<file path="config.mk">
export PLATFORM = ihp-sg13g2
export DESIGN_NAME = ofc_filter
export DESIGN_NICKNAME = d
export VERILOG_FILES = /design/src/rtl/ofc_filter.sv
export SDC_FILE = /design/constraint.sdc
export NUM_CORES = 1
export LEC_CHECK = 0
export ABC_AREA = 0
export BUFFER_PORTS_ARGS = -buffer_cell sg13g2_buf_2
export CORE_MARGIN = 17
export CORE_UTILIZATION = 49
export DETAILED_ROUTE_END_ITERATION = 7
export PLACE_DENSITY = 0.7
export SLEW_MARGIN = 20
export SYNTH_ARGS = -nofsm -noshare
export SYNTH_HDL_FRONTEND = slang
export SYNTH_SLANG_ARGS = --single-unit
</file>
<file path="constraint.sdc">
create_clock -name clk -period 6.3 [get_ports clk]
set_clock_uncertainty 0.15 [all_clocks]
set_input_delay 1.26 -clock clk [delete_from_list [all_inputs] [get_ports clk]]
set_output_delay 1.26 -clock clk [all_outputs]
set_load 0.05 [all_outputs]
</file>
<file path="src/rtl/ofc_filter.sv">
// Optimal-filter reconstruction: pedestal-subtracted 5-tap energy/time MACs followed by
// a fixed-latency 16-step restoring divider producing Q8.8 timing.
module ofc_filter #(
  parameter int unsigned        FRAC = 12,
  parameter logic signed [15:0] A1   = 16'sd512,
  parameter logic signed [15:0] A2   = 16'sd1024,
  parameter logic signed [15:0] A3   = 16'sd1536,
  parameter logic signed [15:0] A4   = 16'sd1024,
  parameter logic signed [15:0] A5   = 16'sd0,
  parameter logic signed [15:0] B1   = -16'sd1024,
  parameter logic signed [15:0] B2   = -16'sd512,
  parameter logic signed [15:0] B3   = 16'sd0,
  parameter logic signed [15:0] B4   = 16'sd512,
  parameter logic signed [15:0] B5   = 16'sd1024
) (
  input  logic        clk,
  input  logic        reset,
  input  logic [13:0] ofc_data,
  input  logic [2:0]  ofc_sample_num,
  input  logic [13:0] pedestal,
  output logic [23:0] energy,
  output logic [15:0] tau,
  output logic        valid,
  output logic        div_err,
  output logic        seq_err,
  output logic        overrun,
  output logic        busy
);

  typedef enum logic [2:0] {StIdle, StAccum, StSetup, StDivide, StDone} state_e;

  state_e             state_q;
  logic [2:0]         exp_num_q;
  logic [13:0]        ped_q;
  logic signed [33:0] acc_a_q, acc_b_q;
  logic [23:0]        energy_calc_q;
  logic               neg_q, sat_q, zero_q;
  logic [33:0]        div_r_q, div_d_q;
  logic [15:0]        div_dq_q;
  logic [3:0]         div_cnt_q;

  logic [13:0]        ped_sel;
  logic signed [14:0] x;
  logic signed [15:0] coef_a, coef_b;
  logic signed [30:0] prod_a, prod_b;

  // Sample 1 uses the live pedestal; later samples use the value latched with it.
  assign ped_sel = (state_q == StIdle) ? pedestal : ped_q;
  assign x       = $signed({1'b0, ofc_data}) - $signed({1'b0, ped_sel});

  always_comb begin
    coef_a = '0;
    coef_b = '0;
    case (ofc_sample_num)
      3'd1: begin coef_a = A1; coef_b = B1; end
      3'd2: begin coef_a = A2; coef_b = B2; end
      3'd3: begin coef_a = A3; coef_b = B3; end
      3'd4: begin coef_a = A4; coef_b = B4; end
      3'd5: begin coef_a = A5; coef_b = B5; end
      default: ;
    endcase
  end

  assign prod_a = 31'(x) * 31'(coef_a);
  assign prod_b = 31'(x) * 31'(coef_b);

  logic signed [33:0] energy_sh;
  logic [23:0]        energy_sat;
  logic [33:0]        abs_a, abs_b;
  logic               sat_cond;

  assign energy_sh = acc_a_q >>> FRAC;
  assign abs_a     = acc_a_q[33] ? -acc_a_q : acc_a_q;
  assign abs_b     = acc_b_q[33] ? -acc_b_q : acc_b_q;
  assign sat_cond  = {8'b0, abs_b} >= {abs_a, 8'b0};

  always_comb begin
    if (energy_sh > 34'sd8388607)       energy_sat = 24'h7fffff;
    else if (energy_sh < -34'sd8388608) energy_sat = 24'h800000;
    else                                energy_sat = energy_sh[23:0];
  end

  // One restoring step: shift the next dividend bit in, subtract if it fits.
  logic [34:0] rem_sh;
  logic        q_bit;
  logic [33:0] rem_next;

  assign rem_sh   = {div_r_q, div_dq_q[15]};
  assign q_bit    = rem_sh >= {1'b0, div_d_q};
  assign rem_next = q_bit ? 34'(rem_sh - {1'b0, div_d_q}) : rem_sh[33:0];

  logic [15:0] q_clip;
  assign q_clip = (sat_q || div_dq_q[15]) ? 16'h7fff : div_dq_q;

  always_ff @(posedge clk or posedge reset) begin
    if (reset) begin
      state_q       <= StIdle;
      exp_num_q     <= '0;
      ped_q         <= '0;
      acc_a_q       <= '0;
      acc_b_q       <= '0;
      energy_calc_q <= '0;
      neg_q         <= 1'b0;
      sat_q         <= 1'b0;
      zero_q        <= 1'b0;
      div_r_q       <= '0;
      div_d_q       <= '0;
      div_dq_q      <= '0;
      div_cnt_q     <= '0;
      energy        <= '0;
      tau           <= '0;
      valid         <= 1'b0;
      div_err       <= 1'b0;
      seq_err       <= 1'b0;
      overrun       <= 1'b0;
      busy          <= 1'b0;
    end else begin
      valid   <= 1'b0;
      seq_err <= 1'b0;
      overrun <= 1'b0;
      unique case (state_q)
        StIdle: begin
          if (ofc_sample_num == 3'd1) begin
            ped_q     <= pedestal;
            acc_a_q   <= 34'(prod_a);
            acc_b_q   <= 34'(prod_b);
            exp_num_q <= 3'd2;
            busy      <= 1'b1;
            state_q   <= StAccum;
          end
        end
        StAccum: begin
          if (ofc_sample_num == exp_num_q) begin
            acc_a_q   <= acc_a_q + 34'(prod_a);
            acc_b_q   <= acc_b_q + 34'(prod_b);
            exp_num_q <= exp_num_q + 3'd1;
            if (exp_num_q == 3'd5) state_q <= StSetup;
          end else begin
            seq_err <= 1'b1;
            acc_a_q <= '0;
            acc_b_q <= '0;
            busy    <= 1'b0;
            state_q <= StIdle;
          end
        end
        StSetup: begin
          energy_calc_q <= energy_sat;
          neg_q         <= acc_a_q[33] ^ acc_b_q[33];
          zero_q        <= (acc_a_q == '0);
          sat_q         <= (acc_a_q != '0) && sat_cond;
          div_cnt_q     <= '0;
          if ((acc_a_q == '0) || sat_cond) begin
            div_r_q  <= '0;
            div_d_q  <= '0;
            div_dq_q <= '0;
          end else begin
            div_r_q  <= {8'b0, abs_b[33:8]};
            div_d_q  <= abs_a;
            div_dq_q <= {abs_b[7:0], 8'b0};
          end
          state_q <= StDivide;
        end
        StDivide: begin
          div_r_q   <= rem_next;
          div_dq_q  <= {div_dq_q[14:0], q_bit};
          div_cnt_q <= div_cnt_q + 4'd1;
          if (div_cnt_q == 4'd15) state_q <= StDone;
        end
        StDone: begin
          energy  <= energy_calc_q;
          tau     <= zero_q ? 16'h0000 : (neg_q ? -q_clip : q_clip);
          div_err <= zero_q;
          valid   <= 1'b1;
          busy    <= 1'b0;
          state_q <= StIdle;
        end
        default: begin
          busy    <= 1'b0;
          state_q <= StIdle;
        end
      endcase
      if ((state_q == StSetup || state_q == StDivide || state_q == StDone) &&
          ofc_sample_num == 3'd1) begin
        overrun <= 1'b1;
      end
    end
  end

endmodule
</file>
==> results.sh, run 1 <==
export IMPL_viasPerCell=6.868
export IMPL_antenna_found_initial=0
export IMPL_clkTransAtPathRegs_ns=0.03
export IMPL_place_hpwl_um=82440
export IMPL_hold_path_class="register to register"
export IMPL_drive_gt1_frac=0.05599
export IMPL_setup_slack_ns=0.3051
export IMPL_finalHoldViolations=0
export IMPL_holdWs_ns=0.1267
export IMPL_max_stage_delay_ns=0.24
export IMPL_status="finished clean"
export IMPL_start_kind="primary input"
export IMPL_pre_cts_slack_ns=-0.09433
export IMPL_r2r_start="state_q[0]"
export IMPL_rsz0062_at_grt="true"
export IMPL_rows=80
export IMPL_fp_dieW_um=338.3
export IMPL_layout_nets=3909
export IMPL_critPathLaunch="ofc_data[0]"
export IMPL_grt_pass1_wl_um=162900
export IMPL_maxSlewHeadroom=0.7834
export IMPL_synth_comb_area_leader="simple AND/OR/NAND/NOR gates"
export IMPL_max_freq_mhz=166.8
export IMPL_min_path_cells=2
export IMPL_reg2reg_depth=34
export IMPL_endpoint="acc_b_q[31]"
export IMPL_ys_top_cells_by_area="dfrbpq_1 24%, o21ai_1 9.4%, xnor2_1 6.6%"
export IMPL_required_ns=6.28
export IMPL_drv_fanout=0
export IMPL_hold_buffers=0
export IMPL_synth_area_leader_cell="dfrbpq_1"
export IMPL_synthToLayoutAreaGrowth_pct=4.026
export IMPL_drt_wl_total_um=102900
export IMPL_seq_area_frac_synth=0.2353
export IMPL_most_common_layout_cells="468 x o21ai_1, 468 x buf_1, 328 x nand2_1"
export IMPL_yosysWarnings=1
export IMPL_synth_compound_area_frac=0.2219
export IMPL_place_congestion=0.5354
export IMPL_syn_nets=3797
export IMPL_netlist_instances=3764
export IMPL_r2r_slack_ns=0.64
export IMPL_slowest_stage="a221oi_1"
export IMPL_fin_crit_ns=5.995
export IMPL_synth_top_area_share=0.2353
export IMPL_cts_tree="done"
export IMPL_r2r_end="acc_b_q[30]"
export IMPL_crit_path_max_fanout=8
export IMPL_portBuffers=77
export IMPL_clock_sinks=218
export IMPL_overflow=0
export IMPL_period_share=0.9516
export IMPL_syn_avg_cell_area_um2=12.06
export IMPL_worstMarginPinSlew_ns=0.5431
export IMPL_start_util=0.4940
export IMPL_endpoint_kind="register"
export IMPL_synth_area_um2=45390
export IMPL_grt_start_max_net_pins=9
export IMPL_core_um2=91880
export IMPL_h_tree_depth=2
export IMPL_synth_mux_area_frac=0.04762
export IMPL_die_y_um=338.3
export IMPL_first_iter_violations=2053
export IMPL_timing_setup_tns_ns=0
export IMPL_ys_seq_elements=218
export IMPL_drt_wirelength_per_cell_um=26.54
export IMPL_max_clock_path_buffers=3
export IMPL_fp_dieArea_um2=114500
export IMPL_hold_path_startpoint="tau[5]"
export IMPL_grt_use_total=0.1151
export IMPL_grt_pass1_vias=25190
export IMPL_n_fill_cell=5593
export IMPL_setup_viol=0
export IMPL_drc=0
export IMPL_ant_nets=0
export IMPL_cpMostUsedCell="buf_2"
export IMPL_worst_ep_arrival_time_ns=5.97
export IMPL_synthXorXnorAreaFrac=0.08636
export IMPL_ys_types=37
export IMPL_firstDrtPassIters=5
export IMPL_yosys_area_share_simple=0.2938
export IMPL_root_buffer="buf_16"
export IMPL_drv_slew=0
export IMPL_critPathKind="primary input to register"
export IMPL_tapCellCount=0
export IMPL_cts_buffers_inserted=33
export IMPL_vias=26620
export IMPL_io_pins=78
export IMPL_diodes=0
export IMPL_max_cap_violations=0
export IMPL_synthFlopType="dfrbpq_1"
export IMPL_clock_latency_ns=0.27
[worst max-delay path, delay by kind of cell]
kind / cells / cell delay, ns
AOI/OAI and AO/OA: 8 / 1.10
and+or+nand+nor: 14 / 1.71
buffers and inverters: 9 / 1.17
xor gates and xnor gates: 1 / 0.24
muxes: 3 / 0.48
[registers in the layout, indices dropped and copies added (netlist names), 3 cells and up]
name / count
div_d_q: 26
ped_q: 14
state_q: 3
tau: 16
energy: 22
div_r_q: 34
exp_num_q: 3
acc_a_q: 25
acc_b_q: 25
div_cnt_q: 4
energy_calc_q: 22
div_dq_q: 16
[synthesized netlist by cell type, types with 30 or more instances]
master      n
nand2b_1   96
buf_1     406
or2_1      50
nand3_1   177
dfrbpq_1  218
a22oi_1   124
and2_1     58
xor2_1     63
nor2_1    320
buf_2      66
xnor2_1   207
nor2b_1    62
nand2_1   329
nor3_1    147
a221oi_1   97
buf_4      35
a21oi_1   206
inv_1     149
o21ai_1   468
nand4_1    61
nor4_1     45
mux2_1    118
nand3b_1   30
a21o_1     89
[per-stage QoR]
stage,utilization,instance area (µm²),instances
floorplan,-,45390,3764
global placement,0.4916,45170,3789
detailed placement,0.4916,45170,3789
CTS,0.5081,46680,3824
global route,0.5139,47210,3876
finish,0.5139,47210,3876
[worst min-delay path by stage]
| stage | endpoint | slack (ns) |
|---|---|---|
| floorplan | energy_calc_q[1] | 0.11 |
| detailed placement | tau[3] | 0.13 |
| finish | tau[5] | 0.13 |
| CTS | tau[6] | 0.13 |
| global route | tau[7] | 0.15 |
| global placement | ped_q[11] | 0.12 |
[area by class of cell]
cell class / instances / area [µm²] / share of cell area
multi-input cells: 2875 / 29580 / 0.6264
inverters: 149 / 811.0 / 0.01718
flip-flops and latches: 218 / 10680 / 0.2262
clock buffers: 33 / 1497 / 0.03170
repair buffers: 599 / 4632 / 0.09811
clock inverters: 2 / 18.14 / 0.0003843
[cell families (layout without fill, tap and decap cells)]
group	count (synthesis)	count (layout)
AND/OR/NAND/NOR	1497	1497
AO/OA/AOI/OAI	989	989
buffers and inverters	671	783
XOR/XNOR	270	270
flip-flops	218	218
multiplexers	119	119
[routing by layer]
| metal | wire [µm] | global-route usage |
|---|---|---|
| Metal5 | 203 | 0 |
| Metal2 | 50740 | 0.2829 |
| Metal4 | 7338 | 0.007812 |
| Metal3 | 44590 | 0.1801 |
[timing repair]
| action | 4_1_cts | 5_1_grt |
|---|---|---|
| setup buffers | 0 | 53 |
| gates resized for setup | 0 | 30 |
| endpoints found under the setup margin | 0 | 19 |
Power of run 1 is left out: the tool's default activity adds up to more than one toggle a clock period on the data nets, which glitch-free logic cannot reach.
==> inputs of run 2 (changes only) <==
BUFFER_PORTS_ARGS = -buffer_cell sg13g2_buf_4   (was -buffer_cell sg13g2_buf_2)
PLACE_DENSITY = 0.77   (was 0.7)
SKIP_LAST_GASP = 1   (was unset)
==> results.sh, run 2 (same netlist as run 1, synthesis figures left out) <==
export IMPL_status="finished clean"
export IMPL_fin_crit_ns=6.041
export IMPL_r2r_start="state_q[0]"
export IMPL_cts_tree="done"
export IMPL_drt_wl_total_um=102600
export IMPL_first_iter_violations=2464
export IMPL_layout_commonest_cell="buf_1"
export IMPL_overflow=0
export IMPL_synthToLayoutAreaGrowth_pct=5.629
export IMPL_maxSlewHeadroom=0.8030
export IMPL_worstMarginPinSlew_ns=0.4940
export IMPL_worst_ep_arrival_time_ns=6.03
export IMPL_max_clock_path_buffers=3
export IMPL_viasPerCell=6.991
export IMPL_vias=27260
export IMPL_critPathKind="primary input to register"
export IMPL_root_buffer="buf_16"
export IMPL_clkTransAtPathRegs_ns=0.03
export IMPL_grt_pass1_vias=25140
export IMPL_finalHoldViolations=0
export IMPL_n_fill_cell=5475
export IMPL_grt_start_max_net_pins=9
export IMPL_fin_cells=3899
export IMPL_drt_wirelength_per_cell_um=26.33
export IMPL_largest_register_ffs=34
export IMPL_most_common_layout_cells="482 x buf_1, 468 x o21ai_1, 326 x nand2_1"
export IMPL_io_pins=78
export IMPL_min_to="ped_q[11]"
export IMPL_die_y_um=338.3
export IMPL_r2r_slack_ns=0.49
export IMPL_start_kind="primary input"
export IMPL_antenna_found_initial=0
export IMPL_ant_nets=0
export IMPL_max_stage_delay_ns=0.26
export IMPL_max_freq_mhz=165.5
export IMPL_place_congestion=0.5724
export IMPL_period_share=0.9589
export IMPL_core_um2=91880
export IMPL_max_cap_violations=0
export IMPL_layout_nets=3932
export IMPL_cpMostUsedCell="buf_2"
export IMPL_seq_area_um2=10680
export IMPL_fp_dieArea_um2=114500
export IMPL_clock_sinks=218
export IMPL_endpoint_kind="register"
export IMPL_timing_critical_path_buf_inv=8
export IMPL_reg2reg_depth=35
export IMPL_diodes=0
export IMPL_multi_input_area_um2=29660
export IMPL_drive_gt1_frac=0.06155
export IMPL_drv_slew=0
export IMPL_regMostFlops="div_r_q"
export IMPL_min_path_cells=2
export IMPL_drc=0
export IMPL_slowest_stage="nor4_2"
export IMPL_fp_dieW_um=338.3
export IMPL_dp_cells=3778
export IMPL_r2r_end="acc_b_q[26]"
export IMPL_required_ns=6.29
export IMPL_h_tree_depth=2
export IMPL_grt_use_total=0.1135
export IMPL_place_hpwl_um=81370
export IMPL_critPathTopFamily="simple AND/OR/NAND/NOR gates"
export IMPL_cts_buffers_inserted=33
export IMPL_grt_pass1_wl_um=161300
export IMPL_hold_path_class="register to register"
export IMPL_start_util=0.4940
export IMPL_portBuffers=77
export IMPL_hold_path_startpoint="ped_q[11]"
export IMPL_clock_latency_ns=0.27
export IMPL_crit_path_max_fanout=5
export IMPL_setup_viol=0
export IMPL_firstDrtPassIters=6
export IMPL_tapCellCount=0
export IMPL_largestRegisters="div_r_q (34), div_d_q (26)"
export IMPL_drv_fanout=0
export IMPL_rows=80
-- run 2: cell types whose count changed in the layout (fill, tap and decap cells not counted), sizes merged --
cell	delta
buf	+23
-- run 2: repair_timing --
| action | 4_1_cts | 5_1_grt |
|---|---|---|
| hold buffers | 0 | 0 |
| endpoints found under the setup margin | 0 | 20 |
| hold endpoints to repair | 0 | 0 |
| gates resized for setup | 0 | 57 |
| setup buffers | 0 | 86 |
-- run 2: worst max path at each step --
stage,depth (start not counted),startpoint,slack [ns],end
after floorplan,40,ofc_data[0],0.18,acc_b_q[29]
after global placement,30,pedestal[3],-0.07,acc_b_q[29]
after detailed placement,33,pedestal[3],-0.22,acc_b_q[30]
after CTS,33,pedestal[3],0.06,acc_b_q[30]
after global routing,36,ofc_data[0],-0.06,acc_b_q[32]
final,34,pedestal[3],0.26,acc_b_q[32]
-- run 2: per-layer routing --
layer   part of all wire  global-route usage  wire [µm]
Metal2              0.47              0.2796      48600
Metal3              0.43              0.1777      44330
Metal4             0.091            0.007331       9358
Metal5            0.0034                   0        352
-- run 2: layout make-up --
| class | count | share of cell area |
|---|---|---|
| flip-flops and latches | 218 | 0.2228 |
| clock buffers | 33 | 0.03122 |
| inverters | 149 | 0.01692 |
| repair buffers | 622 | 0.1100 |
| multi-input cells | 2875 | 0.6187 |
| clock inverters | 2 | 0.0003785 |
-- run 2: metrics by stage --
| step | hold WS, ns | setup slack [ns] | util | TNS (ns) | cell area, µm² |
|---|---|---|---|---|---|
| final | 0.1287 | 0.2592 | 0.5218 | 0 | 47940 |
| after floorplan | 0.1123 | 0.1787 | - | 0 | 45390 |
| after detailed placement | 0.1275 | -0.2226 | 0.4949 | -1.940 | 45470 |
| after CTS | 0.1338 | 0.06047 | 0.5114 | 0 | 46990 |
| after global placement | 0.1226 | -0.07298 | 0.4949 | -0.4007 | 45470 |
| after global routing | 0.1484 | -0.06368 | 0.5218 | -0.5177 | 47940 |
-- run 2: worst reg2reg max path, delay by kind of cell (launching register included) --
family                 cells  stage delay (ns)
AND/OR/NAND/NOR            8             1.37
multiplexers               2             0.43
flip-flops                 1             0.27
XOR/XNOR                   4             0.70
AO/OA/AOI/OAI              9             1.15
buffers and inverters     12             1.60
Power of run 2 is left out for the same reason.
==> inputs of run 3 (changes only) <==
CORE_ASPECT_RATIO = 0.9   (was unset)
PLACE_DENSITY = 0.68   (was 0.77)
==> results.sh, run 3 (same netlist as run 1, synthesis figures left out) <==
export IMPL_grt_pass1_wl_um=161800
export IMPL_h_tree_depth=2
export IMPL_regMostFlops="div_r_q"
export IMPL_critPathTopFamily="compound AO/OA/AOI/OAI gates"
export IMPL_max_clock_path_buffers=3
export IMPL_holdWs_ns=0.1297
export IMPL_viasPerCell=6.829
export IMPL_max_cap_violations=0
export IMPL_antenna_found_initial=0
export IMPL_vias=26380
export IMPL_rows=75
export IMPL_grt_busiest_layer="Metal2"
export IMPL_pre_cts_slack_ns=-0.1266
export IMPL_setup_viol=0
export IMPL_ant_nets=0
export IMPL_synthToLayoutAreaGrowth_pct=4.789
export IMPL_setup_slack_ns=0.2407
export IMPL_root_buffer="buf_16"
export IMPL_grt_use_total=0.1141
export IMPL_tapCellCount=0
export IMPL_place_congestion=0.5561
export IMPL_largest_register_ffs=34
export IMPL_status="finished clean"
export IMPL_cts_tree="done"
export IMPL_clock_latency_ns=0.27
export IMPL_fin_cells=3862
export IMPL_worst_ep_arrival_time_ns=6.05
export IMPL_rsz0062_at_grt="true"
export IMPL_io_pins=78
export IMPL_grt_start_max_net_pins=9
export IMPL_drt_wl_total_um=102400
export IMPL_overflow=0
export IMPL_drv_slew=0
export IMPL_place_hpwl_um=82520
export IMPL_design_area_um2=47560
export IMPL_n_fill_cell=5492
export IMPL_drive_gt1_frac=0.05619
export IMPL_critPathKind="primary input to register"
export IMPL_grtUsagemetal4=0.002247
export IMPL_cpMostUsedCell="a221oi_1"
export IMPL_firstDrtPassIters=8
export IMPL_drc=0
export IMPL_multi_input_area_um2=29570
export IMPL_portBuffers=77
export IMPL_largestRegisters="div_r_q (34), div_d_q (26)"
export IMPL_core_um2=90770
export IMPL_first_iter_violations=1752
export IMPL_max_stage_delay_ns=0.28
export IMPL_grt_pass1_vias=25160
export IMPL_clock_sinks=218
export IMPL_layout_nets=3895
export IMPL_finalHoldViolations=0
export IMPL_endpoint_kind="register"
export IMPL_worstMarginPinSlew_ns=0.5924
export IMPL_dp_cells=3779
export IMPL_drv_fanout=0
export IMPL_crit_path_max_fanout=8
export IMPL_drt_wirelength_per_cell_um=26.50
export IMPL_most_common_layout_cells="468 x o21ai_1, 454 x buf_1, 328 x nand2_1"
export IMPL_period_share=0.9618
export IMPL_hold_buffers=0
export IMPL_grt_use_metal3=0.1912
export IMPL_use_metal2=0.2708
export IMPL_fp_dieW_um=354.8
export IMPL_hold_path_class="register to register"
export IMPL_fp_dieArea_um2=114500
export IMPL_maxSlewHeadroom=0.7637
export IMPL_max_freq_mhz=165.0
export IMPL_seq_area_um2=10680
export IMPL_cts_buffers_inserted=33
export IMPL_fin_crit_ns=6.059
export IMPL_required_ns=6.29
export IMPL_place_area_um2=45500
export IMPL_die_y_um=322.7
export IMPL_slowest_stage="nor4_2"
export IMPL_start_kind="primary input"
export IMPL_timing_critical_path_buf_inv=7
export IMPL_start_util=0.5000
export IMPL_layout_commonest_cell="o21ai_1"
export IMPL_clkTransAtPathRegs_ns=0.03
export IMPL_diodes=0
run 3: area by class of cell:
class                      instances  share of cell area
timing repair buffer             585              0.1049
clock buffer                      33             0.03147
clock inverter                     2           0.0003815
sequential                       218              0.2245
inverter                         149             0.01705
multi-input combinational       2875              0.6217
run 3: repair_timing:
item                                    in CTS  in global routing
setup buffers                                0                 48
endpoints found under the setup margin       0                 20
resized for setup                            0                 28
run 3: layer usage:
layer,vias to the layer above,routed length [µm],part of all wire
Metal1,13280,-,-
Metal2,12100,49210,0.48
Metal3,942,47110,0.46
Metal4,53,5449,0.053
Metal5,-,582,0.0057
run 3: per-stage QoR:
stage | setup TNS (ns) | utilization
after floorplan | 0 | -
after global placement | -0.08478 | 0.5013
after detailed placement | -0.9916 | 0.5013
after CTS | 0 | 0.5180
after global routing | -1.160 | 0.5240
final | 0 | 0.5240
run 3: final timing paths:
path / cells after the start / slack, ns / start / endpoint
max: 33 / 0.24 / pedestal[0] / acc_b_q[32]
min: 2 / 0.13 / energy_calc_q[2] / energy_calc_q[2]
max reg2reg: 32 / 0.42 / state_q[1] / acc_b_q[27]
min reg2reg: 2 / 0.13 / energy_calc_q[2] / energy_calc_q[2]
max in group asynchronous: 6 / 3.55 / reset / ped_q[12]
min in group asynchronous: 2 / 1.26 / reset / acc_a_q[30]
run 3: worst register-to-register path, delay by kind of cell, from the launching register on:
kind | cells | stage delay (ns)
buffers and inverters | 9 | 1.33
and+or+nand+nor | 8 | 1.20
xor gates and xnor gates | 6 | 1.12
muxes | 2 | 0.43
AOI/OAI and AO/OA | 7 | 1.26
DFF | 1 | 0.27
Power of run 3 is left out for the same reason.
